**src/rtl/cmd_issuer_pkg.sv**
```systemverilog
// Shared definitions for the SDRAM command interface: command codes, issuer FSM states, default widths.
// These command codes are also used by the controller-side command decoder.
package cmd_issuer_pkg;

   localparam int PADD_SIZE_DEF   = 24;
   localparam int CMD_SIZE_DEF    = 3;
   localparam int ACK_TIMEOUT_DEF = 64;
   localparam int RF_W_DEF        = 16;

   localparam logic [2:0] CMD_NOP        = 3'b000;
   localparam logic [2:0] CMD_READA      = 3'b001;
   localparam logic [2:0] CMD_WRITEA     = 3'b010;
   localparam logic [2:0] CMD_REFRESH    = 3'b011;
   localparam logic [2:0] CMD_PRECHARGE  = 3'b100;
   localparam logic [2:0] CMD_LOAD_MODE  = 3'b101;
   localparam logic [2:0] CMD_LOAD_TIME  = 3'b110;
   localparam logic [2:0] CMD_LOAD_RFCNT = 3'b111;

   typedef enum logic [1:0] {
      IDLE     = 2'b00,
      WAIT_ACK = 2'b01,
      RELEASE  = 2'b10
   } state_t;

   function automatic logic is_nop(input logic [2:0] code);
      return (code == CMD_NOP);
   endfunction

endpackage

```
**src/rtl/cmd_issuer_refresh_timer.sv**
```systemverilog
// Auto-refresh interval down-counter with a sticky pending flag.
// Only built when AUTO_REFRESH_EN is defined; otherwise this file is empty.
`ifdef AUTO_REFRESH_EN
module cmd_issuer_refresh_timer
   import cmd_issuer_pkg::*;
#(
   parameter int RF_W = RF_W_DEF
) (
   input  logic            clk0,
   input  logic            reset,
   input  logic [RF_W-1:0] rf_period,
   input  logic            clear,
   output logic            pending
);

   logic [RF_W-1:0] cnt_r;
   logic            pending_r;
   logic            expire_s;

   // Expiry: counter reached zero while a non-zero period is programmed.
   always_comb begin
      expire_s = 1'b0;
      if ((cnt_r == '0) && (rf_period != '0)) begin
         expire_s = 1'b1;
      end else begin
         expire_s = 1'b0;
      end
   end

   // Counter reload/decrement and pending flag; clear only occurs while pending, so a
   // coincident expiry is absorbed rather than re-arming the flag.
   always_ff @(posedge clk0) begin
      if (reset) begin
         cnt_r     <= '0;
         pending_r <= 1'b0;
      end else begin
         if (expire_s) begin
            cnt_r <= rf_period;
         end else if (cnt_r != '0) begin
            cnt_r <= cnt_r - RF_W'(1);
         end else begin
            cnt_r <= cnt_r;
         end
         if (clear) begin
            pending_r <= 1'b0;
         end else if (expire_s) begin
            pending_r <= 1'b1;
         end else begin
            pending_r <= pending_r;
         end
      end
   end

   assign pending = pending_r;

endmodule
`endif

```
**src/rtl/cmd_issuer.sv**
```systemverilog
// Initiator side of the processor-to-SDRAM-controller command interface.
// Optional periodic auto-refresh is enabled by defining AUTO_REFRESH_EN.
module cmd_issuer
   import cmd_issuer_pkg::*;
#(
   parameter int padd_size   = PADD_SIZE_DEF,
   parameter int cmd_size    = CMD_SIZE_DEF,
   parameter int ACK_TIMEOUT = ACK_TIMEOUT_DEF,
   parameter int RF_W        = RF_W_DEF
) (
   input  logic                 clk0,
   input  logic                 reset,
   input  logic                 req_valid,
   output logic                 req_ready,
   input  logic [cmd_size-1:0]  req_cmd,
   input  logic [padd_size-1:0] req_addr,
   input  logic [RF_W-1:0]      rf_period,
   input  logic                 cmdack,
   output logic [cmd_size-1:0]  cmd,
   output logic [padd_size-1:0] paddr,
   output logic                 busy,
   output logic                 done,
   output logic                 timeout_err,
   output logic                 rf_pending
);

   localparam int TO_W = (ACK_TIMEOUT > 2) ? $clog2(ACK_TIMEOUT) : 1;

   state_t               state_r;
   logic [cmd_size-1:0]  cmd_r;
   logic [padd_size-1:0] paddr_r;
   logic                 busy_r;
   logic                 done_r;
   logic                 timeout_err_r;
   logic [TO_W-1:0]      to_cnt_r;
   logic                 rf_pending_s;
   logic                 ready_s;

`ifdef AUTO_REFRESH_EN
   logic rf_clear_s;

   // A pending refresh is consumed the cycle the FSM launches it from IDLE.
   always_comb begin
      rf_clear_s = 1'b0;
      if ((state_r == IDLE) && rf_pending_s) begin
         rf_clear_s = 1'b1;
      end else begin
         rf_clear_s = 1'b0;
      end
   end

   cmd_issuer_refresh_timer #(
      .RF_W (RF_W)
   ) refresh_timer (
      .clk0      (clk0),
      .reset     (reset),
      .rf_period (rf_period),
      .clear     (rf_clear_s),
      .pending   (rf_pending_s)
   );
`else
   logic unused_rf_period_s;
   assign unused_rf_period_s = |rf_period;
   assign rf_pending_s       = 1'b0;
`endif

   // Host may transfer only in IDLE with no refresh waiting; refresh wins arbitration.
   always_comb begin
      ready_s = 1'b0;
      if ((state_r == IDLE) && !rf_pending_s) begin
         ready_s = 1'b1;
      end else begin
         ready_s = 1'b0;
      end
   end

   // Command FSM: issue, hold until ack or timeout, then force at least one NOP.
   always_ff @(posedge clk0) begin
      if (reset) begin
         state_r       <= IDLE;
         cmd_r         <= cmd_size'(CMD_NOP);
         paddr_r       <= '0;
         busy_r        <= 1'b0;
         done_r        <= 1'b0;
         timeout_err_r <= 1'b0;
         to_cnt_r      <= '0;
      end else begin
         done_r        <= 1'b0;
         timeout_err_r <= 1'b0;
         case (state_r)
            IDLE: begin
               cmd_r    <= cmd_size'(CMD_NOP);
               to_cnt_r <= '0;
               if (rf_pending_s) begin
                  cmd_r   <= cmd_size'(CMD_REFRESH);
                  paddr_r <= '0;
                  busy_r  <= 1'b1;
                  state_r <= WAIT_ACK;
               end else if (req_valid && !is_nop(3'(req_cmd))) begin
                  cmd_r   <= req_cmd;
                  paddr_r <= req_addr;
                  busy_r  <= 1'b1;
                  state_r <= WAIT_ACK;
               end else if (req_valid) begin
                  done_r  <= 1'b1;
               end else begin
                  state_r <= IDLE;
               end
            end
            WAIT_ACK: begin
               if (cmdack) begin
                  done_r  <= 1'b1;
                  cmd_r   <= cmd_size'(CMD_NOP);
                  state_r <= RELEASE;
               end else if (to_cnt_r == TO_W'(ACK_TIMEOUT - 1)) begin
                  timeout_err_r <= 1'b1;
                  cmd_r         <= cmd_size'(CMD_NOP);
                  state_r       <= RELEASE;
               end else begin
                  to_cnt_r <= to_cnt_r + TO_W'(1);
               end
            end
            RELEASE: begin
               cmd_r <= cmd_size'(CMD_NOP);
               if (!cmdack) begin
                  busy_r  <= 1'b0;
                  state_r <= IDLE;
               end else begin
                  state_r <= RELEASE;
               end
            end
            default: begin
               cmd_r   <= cmd_size'(CMD_NOP);
               busy_r  <= 1'b0;
               state_r <= IDLE;
            end
         endcase
      end
   end

   assign req_ready   = ready_s;
   assign cmd         = cmd_r;
   assign paddr       = paddr_r;
   assign busy        = busy_r;
   assign done        = done_r;
   assign timeout_err = timeout_err_r;
   assign rf_pending  = rf_pending_s;

endmodule
```
**config.mk**
```make
export PLATFORM = ihp-sg13g2
export DESIGN_NAME = cmd_issuer
export DESIGN_NICKNAME = d
export VERILOG_FILES = /design/src/rtl/cmd_issuer_pkg.sv /design/src/rtl/cmd_issuer_refresh_timer.sv /design/src/rtl/cmd_issuer.sv
export SDC_FILE = /design/constraint.sdc
export NUM_CORES = 1
export LEC_CHECK = 0
export BUFFER_PORTS_ARGS = -buffer_cell sg13g2_buf_2
export CORE_ASPECT_RATIO = 0.75
export CORE_MARGIN = 30
export CORE_UTILIZATION = 51
export CTS_BUF_LIST = sg13g2_buf_8
export DETAILED_ROUTE_END_ITERATION = 10
export GPL_TIMING_DRIVEN = 0
export MAX_ROUTING_LAYER = Metal4
export PLACE_DENSITY_LB_ADDON = 0.05
export SLEW_MARGIN = 20
export SYNTH_ARGS = -nofsm -noshare
export SYNTH_HDL_FRONTEND = slang
export SYNTH_SLANG_ARGS = --single-unit
```
**constraint.sdc**
```tcl
create_clock -name clk0 -period 1.1 [get_ports clk0]
set_input_delay 0.11 -clock clk0 [delete_from_list [all_inputs] [get_ports clk0]]
set_output_delay 0.11 -clock clk0 [all_outputs]
set_load 0.005 [all_outputs]
```
## Word-level counts from Yosys, hierarchy flattened

Index checks and enable logic that the tools add are counted.

| storage, ports and cells | value |
|---|---|
| bits in registers | 38 |
| input bits | 47 |
| output and inout port bits | 32 |
| word-level logic and storage cells | 50 |

| operators by class | value |
|---|---|
| add/sub/neg operators | 1 |
| eq/ne operators | 9 |
| mux-type cells | 22 |
| bitwise operators | 1 |
| reduce and logical (&&, ||, !) cells | 10 |

Operators by type and width:

| operator | number |
|---|---|
| $mux 6 | 2 |
| $pmux 6 s2 | 1 |
| $mux 2 | 5 |
| $mux 3 | 3 |
| $mux 1 | 7 |
| $add 6x1->6 const B | 1 |
| $eq 6x6->1 const B | 1 |
| $ne 2x2->1 const B | 3 |
| $pmux 2 s3 | 1 |
| $pmux 3 s2 | 1 |
| $reduce_and 3->1 | 2 |
| $reduce_and 2->1 | 2 |
| $logic_not 3->1 | 1 |
| $ne 3x2->1 const B | 1 |
| $ne 3x3->1 const B | 1 |
| $pmux 1 s3 | 1 |
| $reduce_or 3->1 | 1 |
| $eq 2x1->1 const B | 1 |
| $eq 2x2->1 const B | 1 |
| $logic_not 2->1 | 1 |
| $ne 2x1->1 const B | 1 |
| $pmux 1 s2 | 1 |
| $reduce_bool 2->1 | 1 |
| $logic_and 1x1->1 | 1 |
| other kinds (2) | 2 |

## Longest topological paths before layout

Gate-level depths: netlist of run 1.

| logic depth | value |
|---|---|
| word-level depth | 5 |
| depth in mapped cells | 7 |
| depth with buffers taken out | 4 |

## Least setup slack after synthesis of run 1

OpenSTA, ideal clock, no wires.

| timing | value |
|---|---|
| kind | reg2reg |
| start | register state_r[1] |
| end | register paddr_r[10], in the netlist paddr[10] |
| library setup time | 0.128 ns |
| arrival | 0.859 ns |
| data required time | 0.972 ns |
| path slack | 0.113 ns |
| stages on the path, launching flop included | 6 |
| path buffers | 2 |
| period minus slack after synthesis | 0.987 ns |
| cell sequence | dfrbpq_1 buf_16 nor4_2 buf_8 nand2_2 a21oi_2 |

| between the ends | value |
|---|---|
| longest elaborated chain between the ends | 2 |

RTL lines:

| item | RTL line | text |
|---|---|---|
| start: declaration | cmd_issuer.sv:29 | `state_t state_r;` |
| start signal: assignment | cmd_issuer.sv:80 | `state_r <= IDLE;` |
| start signal: assignment | cmd_issuer.sv:98 | `state_r <= WAIT_ACK;` |
| start signal: assignment | cmd_issuer.sv:103 | `state_r <= WAIT_ACK;` |
| $logic_not 2->1 | cmd_issuer.sv:90 | `case (state_r)` |
| $reduce_and 2->1 (no source line) | - |  |
| end signal: assignment | cmd_issuer.sv:101 | `paddr_r <= req_addr;` |
| end: declaration | cmd_issuer.sv:31 | `logic [padd_size-1:0] paddr_r;` |

Every way passes these cells.
A chain may end at the register's enable or synchronous reset.

## Worst setup path after layout of run 1

| timing | value |
|---|---|
| start | register state_r[1] |
| end | register to_cnt_r[3] |

| between the ends | value |
|---|---|
| longest elaborated chain between the ends | 3 |
| elaborated cells between the ends (all ways) | 7 |
| those cells by class | 3 x eq/ne; 1 x mux; 3 x reduce/logical |

RTL lines:

| item | RTL line | text |
|---|---|---|
| $eq 2x1->1 or $logic_not 2->1 (tied branches) | cmd_issuer.sv:90 |  |
| $ne 2x2->1 (no source line) or $reduce_bool 2->1 (tied branches) | - |  |
| $reduce_and 3->1 (no source line) | - |  |
| end signal: assignment | cmd_issuer.sv:120 | `to_cnt_r <= to_cnt_r + TO_W'(1);` |
| end: declaration | cmd_issuer.sv:35 | `logic [TO_W-1:0] to_cnt_r;` |

Parallel ways exist; a longest one is shown, timed or not.

==> results_dict.tcl, run 1 <==
set metrics [dict create \
    cts_buffers 9 \
    path_cells "buf_16, buf_4, nor2_2, buf_8, nand4_1, or3_1, o21ai_1" \
    hold-worst-slack_ns 0.104 \
    cts-hold-fix-buffers 0 \
    clock_path_buffers 2 \
    placedCellCount 295 \
    maxSlewViolCount 0 \
    cap_violations 0 \
    floorplan.initialDensity 0.534 \
    avgViaCountPerCell 4.97 \
    synth.top_cell.area_share 0.545 \
    leakagePower_nw 139 \
    grtUsageTotal 0.0692 \
    core_area_mm2 0.00640 \
    min_path_type "primary input to register" \
    final_nets 358 \
    drc 0 \
    core.rowCount 18 \
    slowest_stage "dfrbpq_2" \
    layout_setup_ws_ns 0.0556 \
    period_needed_ns 1.04 \
    worstPathRequired_ns 1.14 \
    dp_hpwl_mm 5.79 \
    grt_pass1_vias 1662 \
    final_area_mm2 0.00466 \
    p_total_mw 3.29 \
    syn_inst 188 \
    placedInstanceArea_mm2 0.00430 \
    syn_area_mm2 0.00342 \
    post-route-period-util 0.949 \
    antennaDiodeCount 0 \
    drt-total-wl_mm 7.16 \
    max-slew-margin-rel 0.905 \
    clock_skew_ns 0.00226 \
    cts_tree "done" \
    seq_area_frac_synth 0.545 \
    synth_top_cell_by_area "dfrbpq_1" \
    grt_overflow 0 \
    first_iter_violations 60 \
    critPathMaxFanout 8 \
    drive_gt1_frac 0.424 \
    die_y_um 131 \
    grt_pass1_wl_mm 11.0 \
    pre_cts_ws_ns -0.451 \
    cp_slowest_stage_delay_ns 0.20 \
    io_buffer_count 60 \
    syn_avg_cell_area_um2 18.2 \
    tightest_slew_ns 0.238 \
    synthToLayoutAreaGrowth_pct 36.4 \
    setup_viol 0 \
    critPathTopFamily "simple AND/OR/NAND/NOR gates" \
    fmax_ghz 0.957 \
    die_x_um 155 \
    status "finished, final reports clean" \
    critPathKind "register to register" \
    root_buffer "buf_8" \
    hold_viol_final 0 \
    cts_num_sinks 38 \
    cp.arrival_ns 1.08 \
    power_density_mw_per_mm2 706 \
    fp.dieArea_mm2 0.0202 \
    stdcell_count 311 \
    avgRoutedWirePerCell_um 23.0 \
    yosysWarnings 1 \
    crit_buf_inv 3 \
    yosys-top-cells-area "dfrbpq_1 (54%), a21oi_2 (8.5%), nand2_1 (7.0%), nand2_2 (6.4%), a21oi_1 (3.2%)" \
    crit_path_start_kind "register" \
    ios 79 \
    rsz0062_at_grt "yes" \
    clkTransAtPathRegs_ns 0.03 \
    synth_cell_type_count 29 \
    synth_flop_cell "dfrbpq_1" \
    insertion_delay_ns 0.17 \
    vias 1546 \
    end_kind "register" \
    antenna_left 0 \
    grt_max_degree 9 \
    synth-seq-cells 38 \
    drv_fanout 0 \
    antenna_found_initial 0 \
    htree_levels 3 \
    n_tap_cell 0 \
    place.gp.congestion 0.654 \
    vdd_drop_max_mv 4.46 \
    dr.pass1.iters 4 \
]
cells by family (layout without fill, tap and decap cells):
logic type      count (synthesis)  after routing  share of synthesized area
other cells                     2             39                    0.00425
flops                          38             38                      0.545
buf+inv                        17            103                     0.0663
compound gates                 39             39                      0.136
simple gates                   92             92                      0.249
per-layer routing:
metal   GRT usage  routed length [um]
Metal2      0.128                3930
Metal3     0.0772                3180
Metal4          0                  46
Metal5          -                   0
state kept, by name, summed over array words and instances (netlist names):
signal and flops:
cmd 3, done 1, to_cnt_r 6, paddr 24, timeout_err 1, state_r 2, busy 1
where the power goes:
| part | switching (mW) | internal (mW) |
|---|---|---|
| Clock | 0.348 | 0.605 |
| Combinational | 0.180 | 0.177 |
| Sequential | 0.0227 | 1.96 |
through the flow:
stage / setup TNS [ns] / util
after floorplan: 0 / -
after global placement: -0.338 / 0.661
after detailed placement: -8.66 / 0.672
after CTS: 0 / 0.724
after global routing: -0.00939 / 0.728
final: 0 / 0.728
placed cells by master (no fill, tap or decap), drive strengths merged:
master	count
and2	3
dfrbpq	38
nor2	5
nand2	53
a22oi	1
or2	1
tielo	1
nand3	10
inv	6
buf	97
tiehi	38
nand3b	1
or3	1
nand4	7
a21oi	32
or4	1
o21ai	6
nor4	3
nor3	2
nor2b	4
nand2b	1
timing repair:
item	in CTS	in global routing
setup buffers	3	2
pin swaps	2	2
resized for setup	18	3
endpoints found under the setup margin	31	11
final timing paths:
check / startpoint / end / slack [ns] / depth (start not counted)
worst max register to register: state_r[1] / to_cnt_r[3] / 0.06 / 7
worst min register to register: paddr[13] / paddr[13] / 0.29 / 2
worst min-delay path: req_addr[19] / paddr[19] / 0.10 / 3
worst max-delay path: state_r[1] / to_cnt_r[3] / 0.06 / 7
synthesized netlist by cell type (all sizes together), types with 2 or more instances:
master and count:
inv 4, nor2 5, nand2 53, dfrbpq 38
o21ai 6, nand4 7, nor4 3, a21oi 32
nor2b 4, nand3 10, nor3 2, buf 13
and2 3
cell type report:
class	instances	area [um^2]
clock inverters	2	10.9
plain buffers	13	205
multi-input cells	131	1330
flip-flops and latches	38	1860
repair buffers	75	733
tie cells	39	283
clock buffers	9	212
fillers	301	1740
inverters	4	21.8
worst reg2reg max path, stage delays in order, from the launching register on:
cell	delay (ns)
dfrbpq_2	0.20
buf_16	0.08
buf_4	0.09
nor2_2	0.08
buf_8	0.10
nand4_1	0.11
or3_1	0.16
o21ai_1	0.08
No activity file was read; power rests on OpenSTA's default activity.
==> inputs of run 2 (changes only) <==
RECOVER_POWER = 50   (was not set)
==> run 2 against run 1 <==
Effect of this change: wire length is 0.11% lower; power is 0.34% lower; sequential power hardly changed; largest power group unchanged; via count is 0.13% lower.
==> results_dict.tcl, run 2 (same netlist as run 1, synthesis figures left out) <==
set metrics [dict create \
    avgRoutedWirePerCell_um 23.0 \
    dp_hpwl_mm 5.79 \
    end_kind "register" \
    num-fill-cells 322 \
    leakagePower_nw 137 \
    post-route-period-util 0.950 \
    setup_tns_ns 0 \
    clkTransAtPathRegs_ns 0.03 \
    clock_skew_ns 0.00229 \
    floorplan.initialDensity 0.534 \
    stdcell_count 311 \
    placedCellCount 295 \
    grt_max_degree 9 \
    antennaDiodeCount 0 \
    core_area_mm2 0.00640 \
    cts_tree "done" \
    drc 0 \
    critPathKind "register to register" \
    setup_viol 0 \
    r2r_end "to_cnt_r[3]" \
    drive_gt1_frac 0.328 \
    cap_violations 0 \
    hold_path_depth 3 \
    worst-r2r-setup-slack_ns 0.06 \
    antenna_left 0 \
    cts_num_sinks 38 \
    maxSlewViolCount 0 \
    max-slew-margin-rel 0.905 \
    die_x_um 155 \
    largest_register_ffs 24 \
    p_total_mw 3.28 \
    hold_viol_final 0 \
    crit_end "to_cnt_r[3]" \
    path_cells "buf_16, buf_4, nor2_2, buf_8, nand4_1, or3_1, o21ai_1" \
    cts_buffers 9 \
    grt_pass1_vias 1662 \
    grt_overflow 0 \
    pre_cts_ws_ns -0.451 \
    drv_fanout 0 \
    fmax_ghz 0.957 \
    vdd_drop_max_mv 5.99 \
    drt-total-wl_mm 7.15 \
    insertion_delay_ns 0.17 \
    die_y_um 131 \
    layout_commonest_cell "buf_1" \
    layout_setup_ws_ns 0.0553 \
    crit_path_start_kind "register" \
    power_density_mw_per_mm2 712 \
    tightest_slew_ns 0.238 \
    cp_slowest_stage_delay_ns 0.20 \
    root_buffer "buf_8" \
    io_buffer_count 60 \
    vias 1544 \
    final_area_mm2 0.00461 \
    cts-hold-fix-buffers 0 \
    first_iter_violations 68 \
    synthToLayoutAreaGrowth_pct 34.8 \
    status "finished, final reports clean" \
    avgViaCountPerCell 4.96 \
    placedInstanceArea_mm2 0.00430 \
    slowest_stage "dfrbpq_2" \
    min_path_type "primary input to register" \
    rsz0062_at_grt "yes" \
    final_cell_mix "buf_1 (42), tiehi (38), dfrbpq_1 (37), nand2_1 (32), buf_2 (32)" \
    place.gp.congestion 0.654 \
    rr_startpoint "state_r[1]" \
    period_needed_ns 1.04 \
    core.rowCount 18 \
    n_tap_cell 0 \
    worstPathRequired_ns 1.14 \
    worstSetupStartpoint "state_r[1]" \
    grt_pass1_wl_mm 11.0 \
    antenna_found_initial 0 \
    critPathMaxFanout 8 \
    ios 79 \
    grtUsageTotal 0.0692 \
    final_nets 358 \
    clock_path_buffers 2 \
    htree_levels 3 \
    dr.pass1.iters 4 \
    reg2reg_depth 7 \
    fp.dieArea_mm2 0.0202 \
    cp.arrival_ns 1.08 \
]
-- run 2: changes by cell type in the layout (fill, tap and decap cells not counted) --
cell	before	now
buf_1	12	42
buf_2	62	32
-- run 2: where the power goes --
| group | switching [mW] | internal, mW | total (mW) |
|---|---|---|---|
| sequential | 0.0219 | 1.96 | 1.98 |
| combinational | 0.179 | 0.164 | 0.344 |
| clock | 0.350 | 0.604 | 0.954 |
-- run 2: stage by stage --
stage	util	hold WS (ns)
CTS	0.724	0.0951
floorplan	-	0.209
detailed placement	0.672	0.279
global placement	0.661	0.277
global route	0.720	0.0899
finish	0.720	0.103
-- run 2: critical path, delay by kind of cell (launching register included) --
family	cells	cell delay, ns
AND/OR/NAND/NOR	3	0.35
buffers and inverters	3	0.27
flip-flops	1	0.20
AO/OA/AOI/OAI	1	0.08
-- run 2: worst min path at each step --
| stage | start | endpoint | slack, ns |
|---|---|---|---|
| 2_1_floorplan | req_addr[0] | paddr[0] | 0.21 |
| 3_3_place_gp | req_addr[3] | paddr[3] | 0.28 |
| 3_5_place_dp | req_addr[19] | paddr[19] | 0.28 |
| 4_1_cts | req_addr[7] | paddr[7] | 0.1 |
| 5_1_grt | req_addr[7] | paddr[7] | 0.09 |
| 6_report | req_addr[19] | paddr[19] | 0.10 |
-- run 2: repair_timing --
item | CTS | global route
endpoints found under the setup margin | 31 | 11
resized for setup | 18 | 3
pin swaps | 2 | 2
setup buffers | 3 | 2
-- run 2: cell type report --
class / instances / area (um^2) / share of cell area
clock buffers: 9 / 212 / 0.0461
inverters: 4 / 21.8 / 0.00472
tie cells: 39 / 283 / 0.0614
clock inverters: 2 / 10.9 / 0.00236
flip-flops and latches: 38 / 1860 / 0.404
multi-input cells: 131 / 1330 / 0.289
repair buffers: 75 / 679 / 0.147
plain buffers: 13 / 205 / 0.0445
-- run 2: metal layers --
layer	up-vias	routed length, um	global-route usage
Metal5	-	0	-
Metal2	664	3950	0.128
Metal3	8	3180	0.0772
Metal4	0	17	0
Metal1	872	-	-
